[src/rtl/uart_tx_if.sv]
// Transmit-side handshake bundle for uart_tx: byte/baud request in, serial line and status out.
`timescale 1ns/1ps
interface uart_tx_if;
  logic [3:0] baud_set;
  logic       send_en;
  logic [7:0] data_byte;
  logic       tx;
  logic       busy;
  logic       tx_done;

  modport master (
    output baud_set, send_en, data_byte,
    input  tx, busy, tx_done
  );

  modport slave (
    input  baud_set, send_en, data_byte,
    output tx, busy, tx_done
  );
endinterface

[src/rtl/uart_tx.sv]
// UART transmitter (8N1, LSB first) with an integrated 1x bit-rate divider.
// Optional even parity bit between d7 and stop when UART_PARITY_EN is defined.
`timescale 1ns/1ps
module uart_tx #(
  parameter int SYSTEM_CLK = 50_000_000,
  parameter int DIV_W      = 16
) (
  input  logic      clk,
  input  logic      rst,
  uart_tx_if.slave  bus
);

  typedef enum logic {
    S_IDLE = 1'b0,
    S_SEND = 1'b1
  } state_t;

  localparam logic [DIV_W-1:0] DIV_9600   = DIV_W'(SYSTEM_CLK / 9600   - 1);
  localparam logic [DIV_W-1:0] DIV_19200  = DIV_W'(SYSTEM_CLK / 19200  - 1);
  localparam logic [DIV_W-1:0] DIV_38400  = DIV_W'(SYSTEM_CLK / 38400  - 1);
  localparam logic [DIV_W-1:0] DIV_57600  = DIV_W'(SYSTEM_CLK / 57600  - 1);
  localparam logic [DIV_W-1:0] DIV_115200 = DIV_W'(SYSTEM_CLK / 115200 - 1);
  localparam logic [DIV_W-1:0] DIV_230400 = DIV_W'(SYSTEM_CLK / 230400 - 1);
  localparam logic [DIV_W-1:0] DIV_460800 = DIV_W'(SYSTEM_CLK / 460800 - 1);
  localparam logic [DIV_W-1:0] DIV_921600 = DIV_W'(SYSTEM_CLK / 921600 - 1);

`ifdef UART_PARITY_EN
  localparam logic [3:0] LAST_BIT   = 4'd10;
  localparam logic [3:0] PARITY_BIT = 4'd9;
`else
  localparam logic [3:0] LAST_BIT   = 4'd9;
`endif

  function automatic logic [DIV_W-1:0] div_sel(input logic [3:0] sel);
    logic [DIV_W-1:0] d;
    case (sel)
      4'd0:    d = DIV_9600;
      4'd1:    d = DIV_19200;
      4'd2:    d = DIV_38400;
      4'd3:    d = DIV_57600;
      4'd4:    d = DIV_115200;
      4'd5:    d = DIV_230400;
      4'd6:    d = DIV_460800;
      4'd7:    d = DIV_921600;
      default: d = DIV_9600;
    endcase
    return d;
  endfunction

`ifdef UART_PARITY_EN
  function automatic logic parity_even(input logic [7:0] d);
    return ^d;
  endfunction
`endif

  state_t           r_state;
  logic [DIV_W-1:0] r_div;
  logic [DIV_W-1:0] r_div_cnt;
  logic [3:0]       r_bit_cnt;
  logic [7:0]       r_shift;
  logic             r_tx;
  logic             r_busy;
  logic             r_tx_done;
`ifdef UART_PARITY_EN
  logic             r_parity;
`endif

  logic [3:0]       w_bit_nxt;
  logic             w_tx_nxt;

  // Line level for the bit about to start; data comes from the LSB of the shift register.
  always_comb begin
    w_bit_nxt = r_bit_cnt + 4'd1;
    w_tx_nxt  = 1'b1;
    if (w_bit_nxt <= 4'd8) begin
      w_tx_nxt = r_shift[0];
`ifdef UART_PARITY_EN
    end else if (w_bit_nxt == PARITY_BIT) begin
      w_tx_nxt = r_parity;
`endif
    end else begin
      w_tx_nxt = 1'b1;
    end
  end

  // Frame FSM: acceptance latches divisor/data, divider paces bits, stop bit ends in a done pulse.
  always_ff @(posedge clk or negedge rst) begin
    if (!rst) begin
      r_state   <= S_IDLE;
      r_div     <= '0;
      r_div_cnt <= '0;
      r_bit_cnt <= 4'd0;
      r_shift   <= 8'd0;
      r_tx      <= 1'b1;
      r_busy    <= 1'b0;
      r_tx_done <= 1'b0;
`ifdef UART_PARITY_EN
      r_parity  <= 1'b0;
`endif
    end else begin
      r_tx_done <= 1'b0;
      case (r_state)
        S_IDLE: begin
          if (bus.send_en) begin
            r_state   <= S_SEND;
            r_div     <= div_sel(bus.baud_set);
            r_div_cnt <= '0;
            r_bit_cnt <= 4'd0;
            r_shift   <= bus.data_byte;
            r_tx      <= 1'b0;
            r_busy    <= 1'b1;
`ifdef UART_PARITY_EN
            r_parity  <= parity_even(bus.data_byte);
`endif
          end else begin
            r_tx   <= 1'b1;
            r_busy <= 1'b0;
          end
        end
        S_SEND: begin
          if (r_div_cnt == r_div) begin
            r_div_cnt <= '0;
            if (r_bit_cnt == LAST_BIT) begin
              // Stop bit finished: the done cycle doubles as the one idle-high gap.
              r_state   <= S_IDLE;
              r_bit_cnt <= 4'd0;
              r_tx      <= 1'b1;
              r_busy    <= 1'b0;
              r_tx_done <= 1'b1;
            end else begin
              r_bit_cnt <= w_bit_nxt;
              r_tx      <= w_tx_nxt;
              r_shift   <= {1'b0, r_shift[7:1]};
            end
          end else begin
            r_div_cnt <= r_div_cnt + DIV_W'(1'b1);
          end
        end
        default: begin
          r_state <= S_IDLE;
          r_tx    <= 1'b1;
          r_busy  <= 1'b0;
        end
      endcase
    end
  end

  assign bus.tx      = r_tx;
  assign bus.busy    = r_busy;
  assign bus.tx_done = r_tx_done;

endmodule

[src/flat_wrapper.sv]
// flat-port wrapper written by rule: the top's interface ports become plain ports
module uart_tx_flat 
#(
  parameter int SYSTEM_CLK = 50_000_000,
  parameter int DIV_W      = 16
)
  (clk, rst, bus_baud_set, bus_send_en, bus_data_byte, bus_tx, bus_busy, bus_tx_done);
  uart_tx_if bus_i ();
  input  logic clk;
  input  logic rst;
  input wire logic [$bits(bus_i.baud_set)-1:0] bus_baud_set;
  input wire logic [$bits(bus_i.send_en)-1:0] bus_send_en;
  input wire logic [$bits(bus_i.data_byte)-1:0] bus_data_byte;
  output wire logic [$bits(bus_i.tx)-1:0] bus_tx;
  output wire logic [$bits(bus_i.busy)-1:0] bus_busy;
  output wire logic [$bits(bus_i.tx_done)-1:0] bus_tx_done;
  assign bus_i.baud_set = bus_baud_set;
  assign bus_i.send_en = bus_send_en;
  assign bus_i.data_byte = bus_data_byte;
  assign bus_tx = bus_i.tx;
  assign bus_busy = bus_i.busy;
  assign bus_tx_done = bus_i.tx_done;
  uart_tx #(.SYSTEM_CLK(SYSTEM_CLK), .DIV_W(DIV_W)) u_core (.clk(clk), .rst(rst), .bus(bus_i));
endmodule
[config.mk]
export PLATFORM = ihp-sg13g2
export DESIGN_NAME = uart_tx_flat
export DESIGN_NICKNAME = d
export VERILOG_FILES = /design/src/rtl/uart_tx_if.sv /design/src/rtl/uart_tx.sv /design/src/flat_wrapper.sv
export SDC_FILE = /design/constraint.sdc
export NUM_CORES = 1
export LEC_CHECK = 0
export BUFFER_PORTS_ARGS = -buffer_cell sg13g2_buf_2
export CAP_MARGIN = 0
export CORE_MARGIN = 22
export CORE_UTILIZATION = 25
export CTS_CLUSTER_DIAMETER = 80
export CTS_CLUSTER_SIZE = 5
export DETAILED_ROUTE_END_ITERATION = 16
export PLACE_DENSITY = 0.46
export SYNTH_ARGS = -nofsm -noshare
export SYNTH_HDL_FRONTEND = slang
export SYNTH_SLANG_ARGS = --single-unit
[constraint.sdc]
create_clock -name clk -period 2.15 [get_ports clk]
set_input_delay 0.215 -clock clk [delete_from_list [all_inputs] [get_ports clk]]
set_output_delay 0.215 -clock clk [all_outputs]
set_load 0.05 [all_outputs]
* Word level (Yosys, flattened, before mapping) *
Memory sizes are Yosys's and may differ from the RTL's.
Cells that the tools add are included.

word-level totals
  register bits = 48
  latch bits = 0
  RAM bits = 0
  bits in read-only memories = 104
  input port bits = 15
  output and inout port bits = 3
  word-level logic and storage cells = 50
  memories = 1

memory list
  memory           depth  width  rd ports  clocked after memory_dff  write ports  line           source
  (no name shown)  8      13     1         0                         0            uart_tx.sv:36  case (sel)

cells by class
  add/subtract/negate cells = 2
  multiply operators = 0
  divide/modulo/power cells = 0
  magnitude comparators = 1
  equal/unequal tests = 6
  shift operators = 0
  multiplexer cells = 27
  bitwise logic cells = 1
  reduce and logical (&&, ||, !) cells = 4

operators by type and width
  operator               number
  $mux 16                3
  $pmux 16 s2            1
  $mux 8                 3
  $add 16x1->16 const B  1
  $eq 16x16->1           1
  $pmux 8 s2             1
  $mux 1                 12
  $mux 4                 3
  $ne 2x2->1 const B     4
  $pmux 4 s2             1
  $pmux 1 s2             3
  $reduce_and 2->1       3
  $add 4x1->4 const B    1
  $eq 4x4->1 const B     1
  $le 4x4->1 const B     1
  $reduce_and 3->1       1
  $not 1->1              1

* Logic depth before layout (Yosys ltp) *
Gate-level depths: netlist of the first run.

  depth after elaboration = 6
  gate-level depth with buffers = 7
  mapped depth without buffers = 6

* Least setup slack after synthesis of the first run *
No wires, ideal clock.

  path type = reg2reg
  from = register u_core.r_div_cnt[0]
  to = register u_core.r_div_cnt[15]
  setup time = 128 ps
  arrival time = 1151 ps
  required time = 2022 ps
  path slack = 871 ps
  cell stages (with the launch flop) = 8
  path buffers = 1
  clock period less this slack = 1279 ps
  cells stage by stage = dfrbpq_1 -> and4_2 -> buf_2 -> and4_1 -> and4_1 -> nand3_1 -> xor2_1 -> o21ai_1

on the way
  longest elaborated chain between the ends = 3
  elaborated cells on any way between the ends = 4
  classes of those cells = 1 x add/sub; 1 x eq/ne; 2 x mux

ends and longest elaborated chain
  item                                                  line                            source
  start: declaration                                    uart_tx.sv:58                   logic [DIV_W-1:0] r_div_cnt;
  start signal: assignment                              uart_tx.sv:136                  r_div_cnt <= r_div_cnt + DIV_W'(1'b1);
  $add 16x1->16 / $eq 16x16->1 (equally long branches)  uart_tx.sv:136, uart_tx.sv:121
  $mux 16 *                                             uart_tx.sv:121                  if (r_div_cnt == r_div) begin
  $pmux 16 s2 *                                         uart_tx.sv:102                  case (r_state)

Mark *: on every way between the ends. The rest lies on a longest branch, timed or not.
A chain may end at the register's enable or synchronous reset.

* Final worst setup path of the first run *
  from = register u_core.r_div_cnt[0]
  to = register u_core.r_bit_cnt[3]

on the way
  longest elaborated chain between the ends = 3

ends and longest elaborated chain
  item                        line            source
  $eq 16x16->1                uart_tx.sv:121
  $ne 2x2->1 (no line)        --
  $reduce_and 2->1 (no line)  --
  end signal: assignment      uart_tx.sv:131  r_bit_cnt <= w_bit_nxt;
  end: declaration            uart_tx.sv:59   logic [3:0] r_bit_cnt;

No other way between the ends.

==> results of run 1 <==
==> per-layer routing <==
| metal | GRT usage (%) | part of all wire [%] | wire [um] | vias up |
|---|---|---|---|---|
| Metal5 | 0 | 0 | 0 | - |
| Metal4 | 0 | 0.45 | 34 | 0 |
| Metal3 | 5.70 | 46 | 3440 | 14 |
| Metal2 | 8.97 | 54 | 4050 | 882 |
| Metal1 | - | - | - | 1030 |
==> critical path, stage by stage (launching register included) <==
cell      delay, ns
dfrbpq_1       0.25
nor2b_1        0.10
nor4_1         0.27
nand4_1        0.29
o21ai_1        0.17
buf_1          0.19
a21oi_1        0.10
o21ai_1        0.09
==> kinds of logic (layout without fill, tap and decap cells) <==
logic type / after synthesis / count (layout)
flip-flops: 45 / 45
XOR/XNOR: 19 / 19
buffers and inverters: 37 / 74
multiplexers: 2 / 2
AO/OA/AOI/OAI: 56 / 56
AND/OR/NAND/NOR: 109 / 109
==> per-stage QoR <==
stage          hold slack (ns)  util, %  std cells  area, sq um
2_1_floorplan            0.270        -        268         4310
3_3_place_gp             0.284     26.8        293         4520
3_5_place_dp             0.289     26.8        293         4520
4_1_cts                  0.136     27.7        305         4660
5_1_grt                  0.141     27.7        305         4660
6_report                 0.147     27.7        305         4660
==> cells in the final DEF, fill, tap and decap left out <==
cell type / Yosys / layout
dfrbpq_1: 45 / 45
inv_1: 26 / 29
nor2_1: 23 / 23
nand2_1: 22 / 22
o21ai_1: 21 / 21
buf_2: 3 / 18
buf_1: 7 / 18
nor2b_1: 17 / 17
a21oi_1: 13 / 13
xor2_1: 12 / 12
a22oi_1: 9 / 9
buf_4: 1 / 9
nor3_1: 8 / 8
nand3_1: 8 / 8
xnor2_1: 7 / 7
a221oi_1: 7 / 7
nor4_1: 6 / 6
and4_1: 6 / 6
a21o_1: 6 / 6
and2_1: 5 / 5
nand4_1: 4 / 4
nand2b_1: 4 / 4
nand3b_1: 2 / 2
mux2_1: 2 / 2
and4_2: 1 / 1
and3_1: 1 / 1
nor2_2: 1 / 1
or2_2: 1 / 1
==> state kept, by name (all words and copies together), names as in the netlist <==
register	flops
u_core.r_div_cnt	16
u_core.bus.tx	1
u_core.r_state	1
u_core.bus.tx_done	1
u_core.r_shift	8
u_core.bus.busy	1
u_core.r_div	13
u_core.r_bit_cnt	4
==> power by group through the flow <==
stage | clock network (W) | logic (W) | registers [W]
2_1_floorplan | 0 | 0.000217 | 0.00136
3_3_place_gp | 0 | 0.000284 | 0.00138
3_5_place_dp | 0 | 0.000283 | 0.00138
4_1_cts | 0.000355 | 0.000287 | 0.00137
5_1_grt | 0.000384 | 0.000323 | 0.00138
6_report | 0.000344 | 0.000287 | 0.00136
==> cell type report <==
type	count	area [sq um]
clock buffer	9	131
clock inverter	3	16.3
fill	1178	12200
inverter	26	142
multi-input combinational	186	1880
sequential	45	2200
timing repair buffer	36	294
==> synth_stat cells, drive strengths merged <==
cell	number	share of area, %
nor4	6	1.5
buf	11	2.1
xor2	12	4.0
mux2	2	0.84
nor3	8	1.7
or2	1	0.25
xnor2	7	2.4
a22oi	9	2.3
nand2	22	3.7
nand2b	4	0.84
and4	7	2.4
nand3b	2	0.59
o21ai	21	4.4
dfrbpq	45	51
a221oi	7	2.4
a21oi	13	2.7
inv	26	3.3
nand4	4	1.0
nand3	8	1.7
and2	5	1.1
and3	1	0.29
nor2b	17	3.6
nor2	24	4.1
a21o	6	1.8
==> final timing paths <==
kind / startpoint / endpoint / slack, ns / depth (start not counted)
worst max-delay path: u_core.r_div_cnt[0] / u_core.r_bit_cnt[3] / 0.57 / 7
worst min-delay path: bus_data_byte[7] / u_core.r_shift[7] / 0.15 / 3
worst max register to register: u_core.r_div_cnt[0] / u_core.r_bit_cnt[3] / 0.57 / 7
worst min register to register: u_core.r_shift[7] / u_core.r_shift[6] / 0.30 / 2
max in group asynchronous: rst / u_core.r_div[0] / 1.36 / 4
min in group asynchronous: rst / u_core.r_shift[0] / 0.21 / 1
==> flow_metrics.tcl, run 1 <==
set metrics [dict create \
    p_switching_w 0.000419 \
    grt_usage_pct 3.57 \
    synth_simple_gate_area_share_pct 22.7 \
    ys_warn_count 1 \
    grt_setup_unrepaired "no" \
    fin_crit_ns 1.58 \
    fanout_violations 0 \
    antenna_found_initial 0 \
    syn_area_sq_um 4310 \
    num_rows 34 \
    areaGrowthSynthToFinish_pct 8.07 \
    clkSinkCount 45 \
    slew_headroom_pct 86.6 \
    cts_setup_buffers 0 \
    setup_tns_ns 0 \
    start_util_pct 25.6 \
    via_per_inst 6.31 \
    drtAntennaViolNets 0 \
    max_freq_ghz 0.631 \
    core_sq_um 16800 \
    ys_ff_latch 45 \
    gp_congestion 0.475 \
    taps 0 \
    synth-xor-area-share_pct 6.39 \
    ir_worst_vdd_v 0.00401 \
    dr.pass1.iters 4 \
    path_clk_slew_ns 0.04 \
    syn_area_per_cell_sq_um 16.1 \
    num-nets-final 319 \
    via_count 1926 \
    synth_comb_area_leader "simple AND/OR/NAND/NOR gates" \
    cts_made_buffers 9 \
    p_int_w 0.00158 \
    drv_cap 0 \
    ios 18 \
    clk_latency_ns 0.23 \
    cp_max_fo 8 \
    crit_required_ns 2.25 \
    skew_ns 0.00571 \
    synth_cells 268 \
    hold_buffers 0 \
    drt-wirelength-per-cell_um 24.7 \
    path_class "flip-flop to flip-flop" \
    dp.final_hpwl_um 5800 \
    wirelength_um 7530 \
    syn_nets 283 \
    worst_pin_slew_ns 0.337 \
    clockBufferDepth 2 \
    power_density_nw_per_um2 428 \
    p_clk_share_pct 17.3 \
    synth.area.mux_share_pct 0.841 \
    hold_class "primary input to flip-flop" \
    drive_gt1_share_pct 9.84 \
    place_ws_ns 0.577 \
    hold_viol_final 0 \
    synth_cell_types 28 \
    seq_power_share_pct 68.4 \
    overflow 0 \
    io_buffers 17 \
    setup_viol 0 \
    p_leak_nw 771 \
    worst_setup_path_start_kind "flip-flop" \
    cp_data_arrival_time_ns 1.69 \
    swShare_pct 21.0 \
    maxSlewViolCount 0 \
    outcome "finished, final reports clean" \
    fin_ws_ns 0.566 \
    grt_max_degree 9 \
    htreeDepth 3 \
    power_w 0.00200 \
    seq_area_frac_synth_pct 51.1 \
    synth_compound_area_share_pct 13.5 \
    fp.dieH_um 175 \
    diodes 0 \
    cts_tree "done" \
    period_share_pct 73.7 \
    drt_drc_violations_left 0 \
    cts-root-buf "buf_4" \
    die_x_um 175 \
    p_comb_share_pct 14.4 \
    cts_resized 0 \
    grt_pass1_vias 1999 \
    dieArea_sq_um 30800 \
    drt_iter0_markers 82 \
    end_kind "flip-flop" \
    grt_pass1_wl_um 12500 \
]
Note: power is estimated with default switching activity, not from simulation.
==> run 2: changes to the inputs <==
==> constraint.sdc (replaced) <==
create_clock -name clk -period 1.5 [get_ports clk]
set_input_delay 0.15 -clock clk [delete_from_list [all_inputs] [get_ports clk]]
set_output_delay 0.15 -clock clk [all_outputs]
set_load 0.05 [all_outputs]
==> run 2 against run 1 <==
Design area rose by 2.3%. Die area did not move. Critical endpoint is now u_core.r_div_cnt[15]. Non-clock buffer count is 11 higher. Sequential power up 44%.
==> flow_metrics.tcl, run 2 (synthesis gave the netlist of run 1 again) <==
set metrics [dict create \
    via_per_inst 6.21 \
    core_sq_um 16800 \
    path_clk_slew_ns 0.05 \
    maxSlewViolCount 0 \
    fp.dieH_um 175 \
    period_share_pct 91.4 \
    end_kind "flip-flop" \
    via_count 1961 \
    dieArea_sq_um 30800 \
    io_buffers 17 \
    cts-root-buf "buf_4" \
    setup_viol 0 \
    finalCoreUtilization_pct 28.3 \
    cts_tree "done" \
    diodes 0 \
    path_class "flip-flop to flip-flop" \
    dp.final_hpwl_um 6130 \
    ir_worst_vdd_v 0.00250 \
    p_leak_nw 769 \
    fanout_violations 0 \
    placement.cell_area_sq_um 4580 \
    worst_pin_slew_ns 0.258 \
    grt_setup_unrepaired "no" \
    grt_usage_pct 3.76 \
    grt_pass1_vias 2080 \
    taps 0 \
    dr.pass1.iters 6 \
    drt_iter0_markers 95 \
    max_freq_ghz 0.729 \
    clk_latency_ns 0.23 \
    p_switching_w 0.000617 \
    areaGrowthSynthToFinish_pct 10.6 \
    cp_data_arrival_time_ns 1.48 \
    fin_crit_ns 1.37 \
    cp_max_fo 6 \
    fin_ws_ns 0.128 \
    htreeDepth 3 \
    gp_congestion 0.475 \
    overflow 0 \
    outcome "finished, final reports clean" \
    die_x_um 175 \
    swShare_pct 21.3 \
    seq_power_share_pct 67.7 \
    setup_tns_ns 0 \
    design_area_sq_um 4770 \
    ios 18 \
    start_util_pct 25.6 \
    antenna_found_initial 0 \
    largest_reg_flops 16 \
    slew_headroom_pct 89.7 \
    drtAntennaViolNets 0 \
    grt_pass1_wl_um 13000 \
    crit_required_ns 1.61 \
    hold_viol_final 0 \
    num_rows 34 \
    power_density_nw_per_um2 606 \
    drive_gt1_share_pct 11.1 \
    wirelength_um 7990 \
    drv_cap 0 \
    clkSinkCount 45 \
    top_regs "u_core.r_div_cnt: 16 flops, u_core.r_div: 13 flops, u_core.r_shift: 8 flops" \
    power_w 0.00289 \
    layout_common_cells "dfrbpq_1, inv_1, buf_1, nor2_1, nand2_1" \
    p_comb_share_pct 15.0 \
    hold_buffers 0 \
    p_clk_share_pct 17.3 \
    clockBufferDepth 2 \
    place_ws_ns 0.0298 \
    num-nets-final 330 \
    grt_max_degree 9 \
    mostFrequentLayoutCell "dfrbpq_1" \
    cts_made_buffers 9 \
    skew_ns 0.00499 \
    regMostFlops "u_core.r_div_cnt" \
    hold_class "primary input to flip-flop" \
    p_int_w 0.00227 \
    drt-wirelength-per-cell_um 25.3 \
    worst_setup_path_start_kind "flip-flop" \
    drt_drc_violations_left 0 \
]
==> run 2: cell types whose count changed in the layout (fill, tap and decap cells not counted) <==
cell      delta
buf_1       +10
nor4_2       +2
dfrbpq_1     -2
buf_2        +1
dfrbpq_2     +2
nor4_1       -2
==> run 2: power by group through the flow <==
stage          sequential [W]  combinational, W  clock, W
2_1_floorplan         0.00194          0.000311         0
3_3_place_gp          0.00197          0.000423         0
3_5_place_dp          0.00197          0.000425         0
4_1_cts               0.00195          0.000427  0.000515
5_1_grt               0.00198          0.000486  0.000563
6_report              0.00196          0.000433  0.000500
==> run 2: layer usage <==
layer	GRT usage [%]	wire, um	part of all wire, %
Metal5	0	0	0
Metal4	0	216	2.7
Metal3	5.85	3590	45
Metal2	9.65	4190	52
==> run 2: worst max-delay path, stage by stage, from the launching register on <==
cell      delay [ns]
dfrbpq_1        0.25
and4_2          0.23
and4_1          0.22
and4_1          0.23
nand3_1         0.11
xor2_1          0.11
o21ai_1         0.08
==> run 2: final cells by class <==
type,instances,area [sq um]
fill,1158,12100
timing repair buffer,47,376
inverter,26,142
clock inverter,3,16.3
sequential,45,2210
clock buffer,9,131
multi-input combinational,186,1900
==> run 2: stage by stage <==
stage / cells / hold WS [ns]
after floorplan: 268 / 0.246
after global placement: 302 / 0.291
after detailed placement: 302 / 0.294
after CTS: 314 / 0.0679
after global routing: 316 / 0.0533
final: 316 / 0.0850
==> run 2: what timing repair did <==
| action | CTS | global route |
|---|---|---|
| setup buffers | 0 | 2 |
| endpoints found under the setup margin | 0 | 18 |
| resized for setup | 0 | 4 |
==> run 2: worst paths after layout <==
path	startpoint	slack (ns)	end	depth (start not counted)
setup / recovery	u_core.r_div_cnt[1]	0.13	u_core.r_div_cnt[15]	6
hold reg to reg	u_core.r_div[2]	0.30	u_core.r_div[2]	2
hold / removal	bus_data_byte[7]	0.09	u_core.r_shift[7]	3
min in group asynchronous	rst	0.18	u_core.r_bit_cnt[1]	1
setup reg to reg	u_core.r_div_cnt[1]	0.13	u_core.r_div_cnt[15]	6
max in group asynchronous	rst	0.90	u_core.r_div[8]	3
==> run 3: changes to the inputs <==
--- a/config.mk
+++ b/config.mk
@@ -13,6 +13,7 @@
 export CTS_CLUSTER_SIZE = 5
 export DETAILED_ROUTE_END_ITERATION = 16
 export PLACE_DENSITY = 0.46
+export RECOVER_POWER = 25
 export SYNTH_ARGS = -nofsm -noshare
 export SYNTH_HDL_FRONTEND = slang
 export SYNTH_SLANG_ARGS = --single-unit
==> run 3 against run 2 <==
Wire length barely moved. Setup slack got worse by 0.0026 ns. Cell count did not move. Die area did not move. Utilization barely moved. Critical path depth did not move. Critical path type unchanged.
==> flow_metrics.tcl, run 3 (synthesis gave the netlist of run 1 again) <==
set metrics [dict create \
    overflow 0 \
    htreeDepth 3 \
    p_switching_w 0.000615 \
    power_density_nw_per_um2 606 \
    drtAntennaViolNets 0 \
    drt_drc_violations_left 0 \
    taps 0 \
    slew_headroom_pct 89.7 \
    antenna_found_initial 0 \
    mostFrequentLayoutCell "dfrbpq_1" \
    num_rows 34 \
    top_regs "u_core.r_div_cnt: 16 flops, u_core.r_div: 13 flops, u_core.r_shift: 8 flops" \
    grt_pass1_vias 2080 \
    ff_latch_area_sq_um 2210 \
    critPathMaxStageDelay_ns 0.25 \
    reg2reg_slack_ns 0.13 \
    hold_viol_final 0 \
    wirelength_um 7990 \
    core_sq_um 16800 \
    grt_setup_unrepaired "no" \
    metal3_length_um 3600 \
    largest_reg_flops 16 \
    cts_made_buffers 9 \
    setup_viol 0 \
    cts_tree "done" \
    crit_path_cell_trace "and4_2 -> and4_1 -> and4_1 -> nand3_1 -> xor2_1 -> o21ai_1" \
    die_x_um 175 \
    r2r_cells 6 \
    cp_data_arrival_time_ns 1.48 \
    worst_setup_path_start_kind "flip-flop" \
    via_per_inst 6.22 \
    clk_latency_ns 0.23 \
    fin_ws_ns 0.126 \
    hold_buffers 0 \
    reg2reg_to "u_core.r_div_cnt[15]" \
    layout_common_cells "dfrbpq_1, inv_1, buf_1, nor2_1, nand2_1" \
    seq_power_share_pct 67.8 \
    cp_slowest_cell "dfrbpq_1" \
    setup_tns_ns 0 \
    crit_family "simple AND/OR/NAND/NOR gates" \
    crit_top_cell "and4_1" \
    diodes 0 \
    drt_iter0_markers 95 \
    fanout_violations 0 \
    r2r-start "u_core.r_div_cnt[1]" \
    clockBufferDepth 2 \
    path_buf_inv 0 \
    io_buffers 17 \
    path_clk_slew_ns 0.05 \
    outcome "finished, final reports clean" \
    multi_input_area_sq_um 1900 \
    swShare_pct 21.3 \
    drt-wirelength-per-cell_um 25.3 \
    path_class "flip-flop to flip-flop" \
    dr.pass1.iters 7 \
    cp_max_fo 6 \
    grt_pass1_wl_um 13000 \
    cts-root-buf "buf_4" \
    p_leak_nw 769 \
    metal2Wirelength_um 4280 \
    grt_usage_pct 3.76 \
    maxSlewViolCount 0 \
    p_comb_share_pct 15.0 \
    drive_gt1_share_pct 10.8 \
    fp.dieH_um 175 \
    num-nets-final 330 \
    via_count 1967 \
    regMostFlops "u_core.r_div_cnt" \
    grt_max_degree 9 \
    hold_ws_ns 0.0828 \
    gp_congestion 0.475 \
    p_clk_share_pct 17.2 \
    p_int_w 0.00227 \
    end_kind "flip-flop" \
    areaGrowthSynthToFinish_pct 10.5 \
    period_share_pct 91.6 \
    max_freq_ghz 0.728 \
    holdPathStages 3 \
    worst_pin_slew_ns 0.258 \
    dieArea_sq_um 30800 \
    hold_path.startpoint "bus_data_byte[7]" \
    wl_metal4_um 110 \
    start_util_pct 25.6 \
    fillers 1158 \
    hold_end "u_core.r_shift[7]" \
    dp.final_hpwl_um 6130 \
    skew_ns 0.00339 \
    clkSinkCount 45 \
    crit_required_ns 1.61 \
    ios 18 \
    drv_cap 0 \
    hold_class "primary input to flip-flop" \
    place_ws_ns 0.0298 \
    fin_crit_ns 1.37 \
    ir_worst_vdd_v 0.00250 \
]
-- run 3: routing by layer --
layer / share of wire, % / up-vias / track usage [%]
Metal1: - / 1047 / -
Metal2: 54 / 890 / 9.65
Metal3: 45 / 30 / 5.85
Metal4: 1.4 / 0 / 0
Metal5: 0 / - / 0
-- run 3: worst max path at each step --
| stage | start | endpoint | slack (ns) | cells past startpoint |
|---|---|---|---|---|
| 6_report | u_core.r_div_cnt[1] | u_core.r_div_cnt[15] | 0.13 | 6 |
| 5_1_grt | u_core.r_div_cnt[1] | u_core.r_div_cnt[15] | 0.01 | 6 |
| 4_1_cts | u_core.r_div_cnt[0] | u_core.r_div_cnt[11] | 0.01 | 6 |
| 3_5_place_dp | u_core.r_div_cnt[0] | u_core.r_div_cnt[11] | 0.03 | 6 |
| 3_3_place_gp | u_core.r_div_cnt[6] | u_core.r_div_cnt[11] | 0.07 | 6 |
| 2_1_floorplan | u_core.r_div_cnt[0] | u_core.r_div_cnt[15] | 0.22 | 7 |
-- run 3: metrics by stage --
step / area [sq um] / util [%] / std cells / power [W]
finish: 4770 / 28.3 / 316 / 0.00289
global route: 4770 / 28.3 / 316 / 0.00303
CTS: 4730 / 28.1 / 314 / 0.00290
detailed placement: 4580 / 27.2 / 302 / 0.00240
global placement: 4580 / 27.2 / 302 / 0.00239
floorplan: 4310 / - / 268 / 0.00225
-- run 3: area by class of cell --
type	instances	share of cell area (%)
clock buffer	9	2.74
clock inverter	3	0.342
inverter	26	2.97
multi-input combinational	186	39.8
sequential	45	46.3
timing repair buffer	47	7.84
-- run 3: worst min-delay path, stage by stage --
cell and delay, ns:
buf_2 0.06, nand2_1 0.03, o21ai_1 0.04
-- run 3: power groups by stage --
| stage | Clock (W) | Combinational (W) | Sequential [W] |
|---|---|---|---|
| 2_1_floorplan | 0 | 0.000311 | 0.00194 |
| 3_3_place_gp | 0 | 0.000423 | 0.00197 |
| 6_report | 0.000497 | 0.000434 | 0.00196 |
| 3_5_place_dp | 0 | 0.000425 | 0.00197 |
| 5_1_grt | 0.000563 | 0.000486 | 0.00198 |
| 4_1_cts | 0.000515 | 0.000427 | 0.00195 |
-- run 3: repair_timing --
item | CTS | global route
endpoints found under the setup margin | 0 | 18
endpoints found under the hold margin | 0 | 0
resized for setup | 0 | 4
setup buffers | 0 | 2
